### config.mk
export PLATFORM = asap7
export DESIGN_NAME = uart_port_flat
export DESIGN_NICKNAME = d
export VERILOG_FILES = /design/src/rtl/uart_port_if.sv /design/src/rtl/uart_port.sv /design/src/flat_wrapper.sv
export SDC_FILE = /design/constraint.sdc
export NUM_CORES = 1
export LEC_CHECK = 0
export BUFFER_PORTS_ARGS = -buffer_cell BUFx2_ASAP7_75t_R
export CORE_ASPECT_RATIO = 0.7
export CORE_UTILIZATION = 25
export CORNER = WC
export CTS_CLUSTER_DIAMETER = 50
export DETAILED_ROUTE_END_ITERATION = 12
export PLACE_DENSITY = 0.41
export SYNTH_ARGS = -nofsm -noshare
export SYNTH_HDL_FRONTEND = slang
export SYNTH_SLANG_ARGS = --single-unit
### constraint.sdc
# times in ps, capacitances in fF
create_clock -name clk -period 500 [get_ports clk]
set_input_delay 50 -clock clk [delete_from_list [all_inputs] [get_ports clk]]
set_output_delay 50 -clock clk [all_outputs]
set_load 1 [all_outputs]
### src/rtl/uart_port_if.sv
// Word-level UART request bus between the exec unit (master) and uart_port (slave).
// Each request is a one-cycle strobe and is answered by a one-cycle done pulse.
interface uart_port_if;
  logic        uart_wenable;
  logic [1:0]  uart_wsz;
  logic [31:0] uart_wd;
  logic        uart_wdone;
  logic        uart_renable;
  logic [1:0]  uart_rsz;
  logic [31:0] uart_rd;
  logic        uart_rdone;

  modport master (
    output uart_wenable, uart_wsz, uart_wd, uart_renable, uart_rsz,
    input  uart_wdone, uart_rd, uart_rdone
  );

  modport slave (
    input  uart_wenable, uart_wsz, uart_wd, uart_renable, uart_rsz,
    output uart_wdone, uart_rd, uart_rdone
  );
endinterface

### src/rtl/uart_port.sv
// Word <-> byte adapter between the core's UART requests and the serial byte blocks.
// Writes are split MSB-first into a TX byte FIFO; reads are assembled from an RX byte FIFO.
module uart_port #(
  parameter int TX_DEPTH_LOG2 = 4,
  parameter int RX_DEPTH_LOG2 = 4
) (
  input  logic              clk,
  input  logic              rstn,
  uart_port_if.slave        bus,
  output logic [7:0]        tx_data,
  output logic              tx_valid,
  input  logic              tx_ready,
  input  logic [7:0]        rx_data,
  input  logic              rx_valid,
  output logic              rx_overflow
);

  typedef enum logic [1:0] {IDLE, WR, RD} state_t;

  localparam int TX_DEPTH = 1 << TX_DEPTH_LOG2;
  localparam int RX_DEPTH = 1 << RX_DEPTH_LOG2;

  logic [7:0]             tx_mem [TX_DEPTH];
  logic [TX_DEPTH_LOG2:0] tx_wptr, tx_rptr;
  logic                   tx_full, tx_empty, tx_push, tx_pop;
  logic [7:0]             tx_byte;

  logic [7:0]             rx_mem [RX_DEPTH];
  logic [RX_DEPTH_LOG2:0] rx_wptr, rx_rptr;
  logic                   rx_full, rx_empty, rx_push, rx_pop;
  logic [7:0]             rx_head;

  state_t      state, state_n;
  logic [2:0]  cnt, cnt_n;
  logic [31:0] wd_q, wd_n;
  logic [31:0] acc, acc_n;
  logic        rd_pend, rd_pend_n;
  logic [1:0]  rsz_pend, rsz_pend_n;
  logic        wdone_n, rdone_n;
  logic [31:0] rd_n;
  logic [1:0]  byte_sel;

  // Full when the wrap bits differ and the index bits match.
  assign tx_empty = (tx_wptr == tx_rptr);
  assign tx_full  = (tx_wptr[TX_DEPTH_LOG2] != tx_rptr[TX_DEPTH_LOG2]) &&
                    (tx_wptr[TX_DEPTH_LOG2-1:0] == tx_rptr[TX_DEPTH_LOG2-1:0]);
  assign rx_empty = (rx_wptr == rx_rptr);
  assign rx_full  = (rx_wptr[RX_DEPTH_LOG2] != rx_rptr[RX_DEPTH_LOG2]) &&
                    (rx_wptr[RX_DEPTH_LOG2-1:0] == rx_rptr[RX_DEPTH_LOG2-1:0]);

  assign tx_valid = ~tx_empty;
  assign tx_data  = tx_mem[tx_rptr[TX_DEPTH_LOG2-1:0]];
  assign tx_pop   = tx_valid & tx_ready;
  assign rx_head  = rx_mem[rx_rptr[RX_DEPTH_LOG2-1:0]];
  assign rx_push  = rx_valid & ~rx_full;

  // cnt counts down from the byte count, so cnt-1 selects the next byte MSB-first.
  assign byte_sel = cnt[1:0] - 2'd1;
  assign tx_byte  = wd_q[{byte_sel, 3'b000} +: 8];

  // NOTE: FIFO storage has no reset; the pointers alone define its contents.
  always_ff @(posedge clk) begin
    if (tx_push) tx_mem[tx_wptr[TX_DEPTH_LOG2-1:0]] <= tx_byte;
    if (rx_push) rx_mem[rx_wptr[RX_DEPTH_LOG2-1:0]] <= rx_data;
  end

  always_ff @(posedge clk or negedge rstn) begin
    if (!rstn) begin
      tx_wptr     <= '0;
      tx_rptr     <= '0;
      rx_wptr     <= '0;
      rx_rptr     <= '0;
      rx_overflow <= 1'b0;
    end else begin
      if (tx_push)             tx_wptr     <= tx_wptr + 1'b1;
      if (tx_pop)              tx_rptr     <= tx_rptr + 1'b1;
      if (rx_push)             rx_wptr     <= rx_wptr + 1'b1;
      if (rx_pop)              rx_rptr     <= rx_rptr + 1'b1;
      if (rx_valid && rx_full) rx_overflow <= 1'b1;
    end
  end

  always_ff @(posedge clk or negedge rstn) begin
    if (!rstn) begin
      state          <= IDLE;
      cnt            <= '0;
      wd_q           <= '0;
      acc            <= '0;
      rd_pend        <= 1'b0;
      rsz_pend       <= '0;
      bus.uart_wdone <= 1'b0;
      bus.uart_rdone <= 1'b0;
      bus.uart_rd    <= '0;
    end else begin
      state          <= state_n;
      cnt            <= cnt_n;
      wd_q           <= wd_n;
      acc            <= acc_n;
      rd_pend        <= rd_pend_n;
      rsz_pend       <= rsz_pend_n;
      bus.uart_wdone <= wdone_n;
      bus.uart_rdone <= rdone_n;
      bus.uart_rd    <= rd_n;
    end
  end

  always_comb begin
    // NOTE: every output of this block is defaulted first so no latch is inferred.
    state_n    = state;
    cnt_n      = cnt;
    wd_n       = wd_q;
    acc_n      = acc;
    rd_pend_n  = rd_pend;
    rsz_pend_n = rsz_pend;
    tx_push    = 1'b0;
    rx_pop     = 1'b0;
    wdone_n    = 1'b0;
    rdone_n    = 1'b0;
    rd_n       = bus.uart_rd;
    case (state)
      IDLE: begin
        if (bus.uart_wenable) begin
          wd_n    = bus.uart_wd;
          cnt_n   = {1'b0, bus.uart_wsz} + 3'd1;
          state_n = WR;
          if (bus.uart_renable) begin
            rd_pend_n  = 1'b1;
            rsz_pend_n = bus.uart_rsz;
          end
        end else if (bus.uart_renable) begin
          cnt_n   = {1'b0, bus.uart_rsz} + 3'd1;
          acc_n   = '0;
          state_n = RD;
        end
      end
      WR: begin
        if (!tx_full) begin
          tx_push = 1'b1;
          cnt_n   = cnt - 3'd1;
          if (cnt == 3'd1) begin
            wdone_n = 1'b1;
            // A read that arrived with this write starts as soon as the write is queued.
            if (rd_pend) begin
              rd_pend_n = 1'b0;
              cnt_n     = {1'b0, rsz_pend} + 3'd1;
              acc_n     = '0;
              state_n   = RD;
            end else begin
              state_n = IDLE;
            end
          end
        end
      end
      RD: begin
        if (!rx_empty) begin
          rx_pop = 1'b1;
          acc_n  = {acc[23:0], rx_head};
          cnt_n  = cnt - 3'd1;
          if (cnt == 3'd1) begin
            rd_n    = acc_n;
            rdone_n = 1'b1;
            state_n = IDLE;
          end
        end
      end
      default: state_n = IDLE;
    endcase
  end

endmodule
### src/flat_wrapper.sv
// flat-port wrapper written by rule: the top's interface ports become plain ports
module uart_port_flat 
#(
  parameter int TX_DEPTH_LOG2 = 4,
  parameter int RX_DEPTH_LOG2 = 4
)
  (clk, rstn, tx_data, tx_valid, tx_ready, rx_data, rx_valid, rx_overflow, bus_uart_wenable, bus_uart_wsz, bus_uart_wd, bus_uart_renable, bus_uart_rsz, bus_uart_wdone, bus_uart_rd, bus_uart_rdone);
  uart_port_if bus_i ();
  input  logic clk;
  input  logic rstn;
  output logic [7:0] tx_data;
  output logic tx_valid;
  input  logic tx_ready;
  input  logic [7:0] rx_data;
  input  logic rx_valid;
  output logic rx_overflow;
  input wire logic [$bits(bus_i.uart_wenable)-1:0] bus_uart_wenable;
  input wire logic [$bits(bus_i.uart_wsz)-1:0] bus_uart_wsz;
  input wire logic [$bits(bus_i.uart_wd)-1:0] bus_uart_wd;
  input wire logic [$bits(bus_i.uart_renable)-1:0] bus_uart_renable;
  input wire logic [$bits(bus_i.uart_rsz)-1:0] bus_uart_rsz;
  output wire logic [$bits(bus_i.uart_wdone)-1:0] bus_uart_wdone;
  output wire logic [$bits(bus_i.uart_rd)-1:0] bus_uart_rd;
  output wire logic [$bits(bus_i.uart_rdone)-1:0] bus_uart_rdone;
  assign bus_i.uart_wenable = bus_uart_wenable;
  assign bus_i.uart_wsz = bus_uart_wsz;
  assign bus_i.uart_wd = bus_uart_wd;
  assign bus_i.uart_renable = bus_uart_renable;
  assign bus_i.uart_rsz = bus_uart_rsz;
  assign bus_uart_wdone = bus_i.uart_wdone;
  assign bus_uart_rd = bus_i.uart_rd;
  assign bus_uart_rdone = bus_i.uart_rdone;
  uart_port #(.TX_DEPTH_LOG2(TX_DEPTH_LOG2), .RX_DEPTH_LOG2(RX_DEPTH_LOG2)) u_core (.clk(clk), .rstn(rstn), .bus(bus_i), .tx_data(tx_data), .tx_valid(tx_valid), .tx_ready(tx_ready), .rx_data(rx_data), .rx_valid(rx_valid), .rx_overflow(rx_overflow));
endmodule
==> results of run 1 <==
area by class of cell:
class / instances / area share
tie: 119 / 0.01666
multi-input combinational: 1254 / 0.4025
sequential: 375 / 0.3833
clock buffer: 35 / 0.02977
timing repair buffer: 390 / 0.1214
clock inverter: 9 / 0.003127
inverter: 140 / 0.01979
tap: 251 / 0.02343
logic make-up after synthesis:
family,after synthesis,synth area share
flip-flops,375,0.4514
AND/OR/NAND/NOR,639,0.2198
AO/OA/AOI/OAI,579,0.2301
XOR/XNOR,32,0.01968
other,1,0.0001649
buffers and inverters,312,0.07887
stage by stage:
step                        util  hold slack (ps)  area [um2]
after floorplan                -            21.75       270.4
after global placement    0.2697            72.98       283.1
after detailed placement  0.2697            71.93       283.1
after CTS                 0.2897            2.242       304.1
after global routing      0.2976            3.060       312.4
final                     0.2976            8.957       312.4
placed cells by master (no fill, tap or decap), drive strengths merged, types with 9 or more instances in the layout:
cell	Yosys	routed
AND4	94	94
XNOR2	17	17
INV	140	148
OR3	37	37
AND2	86	87
NOR2	188	188
OA211	80	80
AND3	54	54
OR4	13	13
NAND2	138	138
BUF	172	425
AO22	9	9
DFFASRHQN	119	119
AO21	242	242
DFFHQN	256	256
OA21	68	69
OR2	22	23
XOR2	15	15
OAI22	24	24
AOI21	134	134
TIEHI	1	119
power groups by stage:
stage / logic, mW / clock network [mW] / registers (mW)
final: 2.25 / 0.579 / 1.53
after global routing: 2.36 / 0.611 / 1.55
after CTS: 2.08 / 0.592 / 1.53
after detailed placement: 2.00 / 0 / 1.55
after global placement: 2.00 / 0 / 1.55
after floorplan: 1.63 / 0 / 1.52
worst paths after layout:
| check | start | endpoint | slack [ps] | depth (start not counted) |
|---|---|---|---|---|
| worst min-delay path | rx_data[0] | u_core.rx_mem[5][0] | 9 | 3 |
| max in group asynchronous | rstn | u_core.tx_wptr[0] | 407 | 5 |
| worst max register to register | u_core.tx_rptr[1] | u_core.tx_wptr[3] | -75 | 11 |
| worst min register to register | u_core.tx_mem[2][1] | u_core.tx_mem[2][1] | 76 | 1 |
| worst max-delay path | u_core.tx_rptr[1] | tx_data[5] | -106 | 7 |
| min in group asynchronous | rstn | u_core.acc[21] | 18 | 5 |
what timing repair did:
| action | in CTS | in global routing |
|---|---|---|
| endpoints found under the hold margin | 217 | 0 |
| pin swaps | 3 | 35 |
| setup buffers | 7 | 29 |
| gates cloned | 0 | 16 |
| hold buffers | 122 | 0 |
| setup endpoints to repair | 14 | 177 |
sequential cells by signal (all words and copies together) (netlist names), 3 cells and up:
| signal | cells |
|---|---|
| u_core.rx_mem | 128 |
| u_core.tx_mem | 128 |
| u_core.bus.uart_rd | 32 |
| u_core.wd_q | 32 |
| u_core.acc | 24 |
| u_core.rx_rptr | 5 |
| u_core.rx_wptr | 5 |
| u_core.tx_rptr | 5 |
| u_core.tx_wptr | 5 |
| u_core.cnt | 3 |
worst reg2reg max path: stages, from the launching register on:
cell         delay, ps
DFFASRHQNx1        106
BUFx3               41
BUFx6f              25
XOR2x2              38
OR4x2               71
BUFx6f              34
OA211x2             58
BUFx6f              38
BUFx6f              29
BUFx12f             26
AND3x1              27
XNOR2x2             44
per-layer routing:
layer	GRT usage	vias up	wire length (um)
M7	0	-	0
M6	0	0	0
M5	0.01084	0	153
M4	0.01662	107	542
M3	0.1246	893	3202
M2	0.1984	11200	3691
M1	-	7170	-
==> metrics.txt, run 1 <==
status finished with violations; failing checks negative setup slack; Final Power about 4.4 mW; synthesized area between 200 and 300 um2; cts bufs inserted 24; register area 119.8 um2; Pre-antenna DRT Iters 4; clock sinks 375; Residual DRC 0; detailed-route vias per instance about 7.5; I/O Buffers 93; non-filler cells, final ~2.6k; Root Driver BUFx8; Worst Path Required roughly 450 ps; area of the multi-input gates between 100 and 150 um2; pins over their slew limit 0; Layout fillers ~4.7k; PwrDens between 10000 and 15000 nW/um2; Avg Inst Size Synth roughly 0.14 um2; final net count between 2k and 2.5k; register area share after synthesis 0.4514; WL/cell 2.950 um; count leader, synth DFFHQNx1; Clock power frac 0.133; die area 1197 um2; CP peak stage delay 106 ps; first-pass GRT wire length around 11000 um; worst rel slew slack 0.4885; First DRT Iteration DRCs approximately 370; area grow syn2layout 17.77%; Synth Warn # 1; Post-synth top flop DFFHQNx1; Setup WS pre-CTS between 7 and 8 ps; CP Capture Type primary output; post-synth top area share 0.2814; min cycle time layout just over 600 ps; P_int 2.734 mW; final hold viol count 0; Max Cap Viol 0; Die Width 40.93 um; setup ws final -105.6 ps; CP top delay family buffers and inverters; gr usage total 0.07117; placed cells about 2.4k; CTS tree built; Antenna diodes 0; slowest stage cell, crit path DFFASRHQNx1; largest net degree at the start of global routing 53; post-route clock period utilization 1.211; synth unique cells 40; Async SR Flop Fraction 0.3173; share of power burned in combinational logic 0.516; GRT Residual Overflow 0; Core ar. around 1000 um2; standard-cell rows 100; crit path buf inv count 3; Starting Density 0.2527; Die H between 20 and 30 um; worst endpoint data arrival time 556 ps; # H-tree levels 1; vias ~19k; final worst clock skew ~16 ps; HP Class in -> reg; Fmax achieved approximately 1.7 GHz; drt total wl roughly 7600 um; Reg clk slew, reported paths between 20 and 25 ps; top cells by area, synth DFFHQNx1 28%, DFFASRHQNx1 17%, AO21x1 7.4%; GPL Wtd Cong roughly 0.56; share of cells above drive strength 1 0.3286; Detail Placement HPWL between 5000 and 6000 um; Top Ports 94; CTS Buffer Depth 3; RSZ-0062 raised after global routing yes; vias in the first global route between 15k and 20k; #FFs+latches synth roughly 380; switching share of power 0.3721; Clock Latency Late Sink about 140 ps; worst ir drop on vdd 4.002 mV; Post-Syn Instances around 1.9k; Reg power frac 0.351; antenna viol nets, final 0; worst-path fanout max 27; # setup viols final roughly 180; CP cell instances BUFx6f, BUFx10, OA211x2, OR3x1, AND3x1, AO21x1, BUFx2; startpoint types flip-flop; setup TNS -9645 ps; commonest cells in the netlist 256 x DFFHQNx1, 225 x AO21x1, 186 x NOR2x1; Leak roughly 3500 nW; WS Path Type reg -> out; post-synth top area cell DFFHQNx1; Worst-Margin Slew about 160 ps; Net Sw Power 1.622 mW
Note: power is estimated with default switching activity, not from simulation.
==> run 2: changes to the inputs <==
--- a/config.mk
+++ b/config.mk
@@ -5,6 +5,7 @@
 export SDC_FILE = /design/constraint.sdc
 export NUM_CORES = 1
 export LEC_CHECK = 0
+export ABC_AREA = 1
 export BUFFER_PORTS_ARGS = -buffer_cell BUFx2_ASAP7_75t_R
 export CORE_ASPECT_RATIO = 0.7
 export CORE_UTILIZATION = 25
==> run 2 against run 1 <==
  * The run still ends with negative setup slack unresolved
  * Sequential cell count stayed put
  * First-iteration DRC count is 16% higher
  * Area after synthesis is 11% higher
  * Utilization is 0.42 points lower
  * Largest cell class unchanged
  * Critical path type unchanged
  * Register-to-register slack better by 39 ps
  * Clock skew is 0.17 ps lower
  * Critical path depth is 3 higher
  * Synthesized cell count is 11% higher
  * Fmax is 3.5% higher
  * Cell count is 8.6% higher
==> metrics.txt, run 2 <==
# setup viols final 84 (-52%); First DRT Iteration DRCs 425 (+16%); post-synthesis compound-gate area fraction 0.2283 (-0.001730); most frequent cells in the layout 426 x AO21x1, 287 x NAND2x1, 269 x BUFx2; RSZ-0062 raised after global routing yes; WS Path Type reg -> out; post-route clock period utilization 1.170 (-0.04081); cts bufs inserted 25 (+4.2%); Die Width 42.93 um (+4.9%); Starting Density 0.2530 (+0.0003078); worst endpoint data arrival time 535 ps (-20 ps); PwrDens 13730 nW/um2 (-1.6%); CTS tree built; largest family of logic cells by synthesized area simple AND/OR/NAND/NOR gates; Core ar. 1159 um2 (+10%); Detail Placement HPWL 4967 um (-2.9%); Async SR Flop Fraction 0.3173 (unchanged); Clock Latency Late Sink 140 ps (about the same); end of the worst hold path u_core.state[1]; worst ir drop on vdd 3.734 mV (-6.7%); Worst-Margin Slew 279.4 ps (+115.7 ps); Post-synth top flop DFFHQNx1; share of cells above drive strength 1 0.2405 (-0.08807); hold depth 5 (+2); Pre-antenna DRT Iters 4 (unchanged); reg2reg end u_core.tx_mem[14][7]; I/O Buffers 93 (unchanged); vias in the first global route 18.60k (+12%); register area share after synthesis 0.4084 (-0.04301); Top Ports 94 (unchanged); reg2reg setup slack -36 ps (+39 ps); CP cell instances BUFx6f, INVx5, NOR2x2, INVx4, BUFx6f, OA22x2, AO21x1, AND3x1, AOI21x1, BUFx3; detailed-route vias per instance 7.551 (+0.29%); final core occ 0.2934 (-0.004247); count leader, synth AO21x1; CP peak stage delay 101 ps (-5 ps); final net count 2564 (+8.9%); failing checks negative setup slack; pins over their slew limit 0 (unchanged); Synth Warn # 1 (unchanged); GRT Residual Overflow 0 (unchanged); Worst Path Required 450 ps (about the same); first-pass GRT wire length 11350 um (+7.8%); Reg clk slew, reported paths 23 ps (about the same); worst rel slew slack 0.1270 (-0.3615); antenna viol nets, final 0 (unchanged); CP Capture Type primary output; post-synth top area cell DFFHQNx1; Final Power 4.667 mW (+7.1%); commonest non-fill, non-tap cell in the layout AO21x1; #FFs+latches synth 375 (unchanged); CTS Buffer Depth 3 (unchanged); Root Driver BUFx8; Post-Syn Instances 2158 (+11%); WL/cell 2.841 um (-3.7%); most used cell, CP BUFx6f; xor/xnor share of the synthesized area 0.01890 (-0.0007806); HP Class in -> reg; final worst clock skew 15.57 ps (-0.1664 ps); Simple-Gate Fraction of Synth Area 0.2740 (+0.05419); gr usage total 0.06833 (-0.002842); reg2reg start u_core.tx_rptr[0]; startpoint types flip-flop; Leak 3618 nW (+4.1%); Max Cap Viol 0 (unchanged); clock sinks 375 (unchanged); Die H 30.65 um (+4.8%); die area 1316 um2 (+9.9%); worst r2r path cells 13 (+2); final hold viol count 0 (unchanged); area grow syn2layout 15.95%; standard-cell rows 105 (+5.0%); top cells by area, synth DFFHQNx1 25%, DFFASRHQNx1 15%, AO21x1 13%; slowest stage cell, crit path DFFASRHQNx1; setup ws final -85.17 ps (+20.41 ps); GPL Wtd Cong 0.5452 (-3.0%); largest net degree at the start of global routing 60 (+13%); min cycle time layout 585.2 ps (-20.41 ps); hold path startpoint bus_uart_wenable; status finished with violations; synth unique cells 36 (-10%); vias 21.11k (+8.9%); # H-tree levels 1 (unchanged); post-synthesis adder-cell area fraction 0 (unchanged); setup TNS -1701 ps (+7943 ps); drt total wl 7940 um (+4.6%); worst-path fanout max 6 (-78%); Residual DRC 0 (unchanged); Antenna diodes 0 (unchanged); synthesized area 293.2 um2 (+11%); post-synth top area share 0.2546 (-0.02681); Avg Inst Size Synth 0.1359 um2 (-0.74%); Fmax achieved 1.709 GHz (+3.5%); commonest cells in the netlist 427 x AO21x1, 288 x NAND2x1, 256 x DFFHQNx1
## run 2: changes by cell type after synthesis, moves of 45 or more
cell     change
AO21x1     +202
NAND3x1    +133
OA211x2     -68
AOI21x1     -72
AND2x2      -70
INVx1       -45
OR4x1      +107
AND4x1      -93
OAI21x1     +52
NAND2x1    +154
## run 2: area by class of cell
cell class | instances | area, um2
Clock buffer | 38 | 9.287
Clock inverter | 7 | 0.5540
Fill cell | 5165 | 818.9
Inverter | 97 | 4.564
Multi-Input combinational cell | 1485 | 153.1
Sequential cell | 375 | 119.8
Tap cell | 263 | 7.669
Tie cell | 119 | 5.205
Timing Repair Buffer | 411 | 39.85
## run 2: cell families after synthesis
group | after synthesis
flip-flops | 375
buffers and inverters | 297
XOR/XNOR | 34
other | 1
AO/OA/AOI/OAI | 674
AND/OR/NAND/NOR | 777
## run 2: critical path, delay by kind of cell, from the launching register on
family	cells	cell delay, ps
buf+inv	5	152
flops	1	101
compound gates	3	82
simple gates	2	59
## run 2: how the worst max path moves through the flow
stage	from	end	cells past startpoint
2_1_floorplan	u_core.tx_rptr[0]	tx_data[2]	9
3_3_place_gp	u_core.rx_rptr[2]	u_core.acc[2]	7
3_5_place_dp	u_core.rx_rptr[2]	u_core.acc[2]	7
4_1_cts	u_core.tx_rptr[0]	tx_data[7]	10
5_1_grt	u_core.tx_rptr[0]	tx_data[7]	10
6_report	u_core.tx_rptr[0]	tx_data[7]	10
## run 2: where the power goes
| part | internal, mW | switching (mW) | total (mW) |
|---|---|---|---|
| logic | 1.12 | 1.47 | 2.60 |
| clock network | 0.304 | 0.262 | 0.566 |
| registers | 1.28 | 0.220 | 1.50 |
| total | 2.71 | 1.95 | 4.67 |
## run 2: through the flow
stage | hold WS, ps | area (um2) | setup WS [ps] | std cells
after floorplan | 21.75 | 298.4 | 29.29 | 2276
after global placement | 87.26 | 311.9 | 8.350 | 2581
after detailed placement | 87.18 | 311.9 | 6.192 | 2581
after CTS | 3.412 | 332.1 | -98.02 | 2751
after global routing | 6.536 | 340.0 | -115.5 | 2795
final | 14.24 | 340.0 | -85.17 | 2795
## run 2: metal layers
layer | share of wire | track usage | up-vias | wire length (um)
M1 | - | - | 7961 | -
M2 | 0.47 | 0.1821 | 12180 | 3748
M3 | 0.45 | 0.1280 | 861 | 3537
M4 | 0.064 | 0.01406 | 107 | 510
M5 | 0.018 | 0.008977 | 0 | 144
M6 | 0 | 0 | 0 | 0
M7 | 0 | 0 | - | 0
## run 2: repair_timing
item                                    CTS  global route
gates cloned                              6             9
hold endpoints to repair                102             4
endpoints found under the setup margin    9           257
hold buffers                            114             1
setup buffers                             5            35
pin swaps                                 8            22
==> run 3: changes to the inputs <==
--- a/config.mk
+++ b/config.mk
@@ -13,6 +13,7 @@
 export CTS_CLUSTER_DIAMETER = 50
 export DETAILED_ROUTE_END_ITERATION = 12
 export PLACE_DENSITY = 0.41
+export SETUP_SLACK_MARGIN = 5.0
 export SYNTH_ARGS = -nofsm -noshare
 export SYNTH_HDL_FRONTEND = slang
 export SYNTH_SLANG_ARGS = --single-unit
==> run 3 against run 2 <==
  * The flow still finishes with violations (negative setup slack)
  * Total power grew 0.88%
  * Sequential power about the same
  * Clock skew is 0.46 ps lower
  * Routed wire length up 1.9%
  * Die area is the same
  * Combinational power grew 2%
  * Global-route usage unchanged
  * Count of clock-buffer cells in the layout stayed put
  * Utilization rose by 0.29 points
  * Largest power group unchanged
==> metrics.txt, run 3 (synthesis gave the netlist of run 2 again) <==
WL/cell 2.870 um (+1.0%); Worst Path Required 450 ps (about the same); share of cells above drive strength 1 0.2492 (+0.008696); Worst-Margin Slew 284.4 ps (+5.071 ps); Pre-antenna DRT Iters 4 (unchanged); Die H 30.65 um (unchanged); CP Launch Point u_core.tx_rptr[0]; detailed-route vias per instance 7.590 (+0.52%); placed cells 2581 (unchanged); Max Cap Viol 0 (unchanged); reg2reg start u_core.tx_rptr[0]; Reg clk slew, reported paths 24 ps (about the same); worst endpoint data arrival time 537 ps (+2 ps); status finished with violations; gr usage total 0.06833 (unchanged); PwrDens 13710 nW/um2 (-0.12%); CTS tree built; clock sinks 375 (unchanged); worst rel slew slack 0.1111 (-0.01585); reg2reg end u_core.tx_mem[7][3]; min cycle time layout 587.3 ps (+2.143 ps); final instance area 343.4 um2 (+1.0%); worst-path fanout max 6 (unchanged); # H-tree levels 1 (unchanged); worst r2r path cells 13 (unchanged); Top Ports 94 (unchanged); pins over their slew limit 0 (unchanged); failing checks negative setup slack; vias in the first global route 18.60k (unchanged); antenna viol nets, final 0 (unchanged); setup ws final -87.31 ps (-2.143 ps); Detail Placement HPWL 4967 um (unchanged); non-filler cells, final 2819 (+0.86%); post-route clock period utilization 1.175 (+0.004286); Final Power 4.708 mW (+0.88%); RSZ-0062 raised after global routing yes; drt total wl 8090 um (+1.9%); Fmax achieved 1.703 GHz (-0.36%); vias 21.40k (+1.4%); Starting Density 0.2530 (unchanged); hold depth 5 (unchanged); HP Class in -> reg; area grow syn2layout 17.10%; Antenna diodes 0 (unchanged); CP Capture Type primary output; final core occ 0.2963 (+0.002918); I/O Buffers 93 (unchanged); startpoint types flip-flop; final net count 2588 (+0.94%); cts bufs inserted 25 (unchanged); most frequent cells in the layout 426 x AO21x1, 286 x NAND2x1, 270 x BUFx2; CTS Buffer Depth 3 (unchanged); Root Driver BUFx8; GPL Wtd Cong 0.5452 (unchanged); final hold viol count 0 (unchanged); Die Width 42.93 um (unchanged); die area 1316 um2 (unchanged); GRT Residual Overflow 0 (unchanged); commonest non-fill, non-tap cell in the layout AO21x1; reg2reg setup slack -41 ps (-5 ps); largest net degree at the start of global routing 60 (unchanged); # setup viols final 108 (+29%); Leak 3711 nW (+2.6%); worst setup path end tx_data[7]; First DRT Iteration DRCs 375 (-12%); WS Path Type reg -> out; standard-cell rows 105 (unchanged); Residual DRC 0 (unchanged); Placed Area 311.9 um2 (unchanged); setup TNS -2282 ps (-580.4 ps); first-pass GRT wire length 11350 um (unchanged); Clock Latency Late Sink 140 ps (about the same); Core ar. 1159 um2 (unchanged); worst ir drop on vdd 3.849 mV (+3.1%); final worst clock skew 15.12 ps (-0.4554 ps)
[run 3: cell types whose count changed in the layout (fill, tap and decap cells not counted), sizes merged]
cell | before | now
NAND2 | 292 | 293
BUF | 449 | 472
[run 3: where the power goes]
group	switching (mW)	internal, mW
clock	0.262	0.304
sequential	0.220	1.28
combinational	1.49	1.15
[run 3: per-layer routing]
metal / up-vias / routed length [um] / global-route usage
M7: - / 0 / 0
M6: 0 / 0 / 0
M5: 0 / 144 / 0.008977
M4: 101 / 517 / 0.01406
M3: 910 / 3604 / 0.1280
M2: 12380 / 3823 / 0.1821
M1: 8009 / - / -
[run 3: metrics by stage]
step	setup WS [ps]	hold slack (ps)
2_1_floorplan	29.29	21.75
3_3_place_gp	8.350	87.26
3_5_place_dp	6.192	87.18
4_1_cts	-98.02	3.412
5_1_grt	-115.5	6.536
6_report	-87.31	16.89
[run 3: worst max-delay path: stages, from the launching register on]
cell and delay, ps:
DFFASRHQNx1 102, BUFx6f 45, INVx5 16, NOR2x2 18
INVx4 23, BUFx6f 33, OA22x2 33, AO21x1 29
AND3x1 41, AOI21x1 20, BUFx3 35
[run 3: how the worst min path moves through the flow]
stage	from	end	slack, ps
floorplan	rstn	u_core.acc[0]	22
global placement	bus_uart_wd[27]	u_core.wd_q[27]	87
detailed placement	bus_uart_wd[16]	u_core.wd_q[16]	87
CTS	rstn	u_core.wd_q[13]	3
global route	bus_uart_wenable	u_core.state[1]	7
finish	bus_uart_wenable	u_core.state[1]	17
[run 3: what timing repair did]
action	CTS	global route
setup buffers	5	49
endpoints found under the setup margin	9	281
pin swaps	8	24
hold buffers	114	1
hold endpoints to repair	102	4
gates cloned	6	19
[run 3: layout make-up]
type | count | area [um2]
Timing Repair Buffer | 434 | 42.84
Fill cell | 5200 | 815.5
Clock buffer | 38 | 9.287
Multi-Input combinational cell | 1486 | 153.5
Clock inverter | 7 | 0.5540
Sequential cell | 375 | 119.8
Inverter | 97 | 4.578
Tie cell | 119 | 5.205
Tap cell | 263 | 7.669
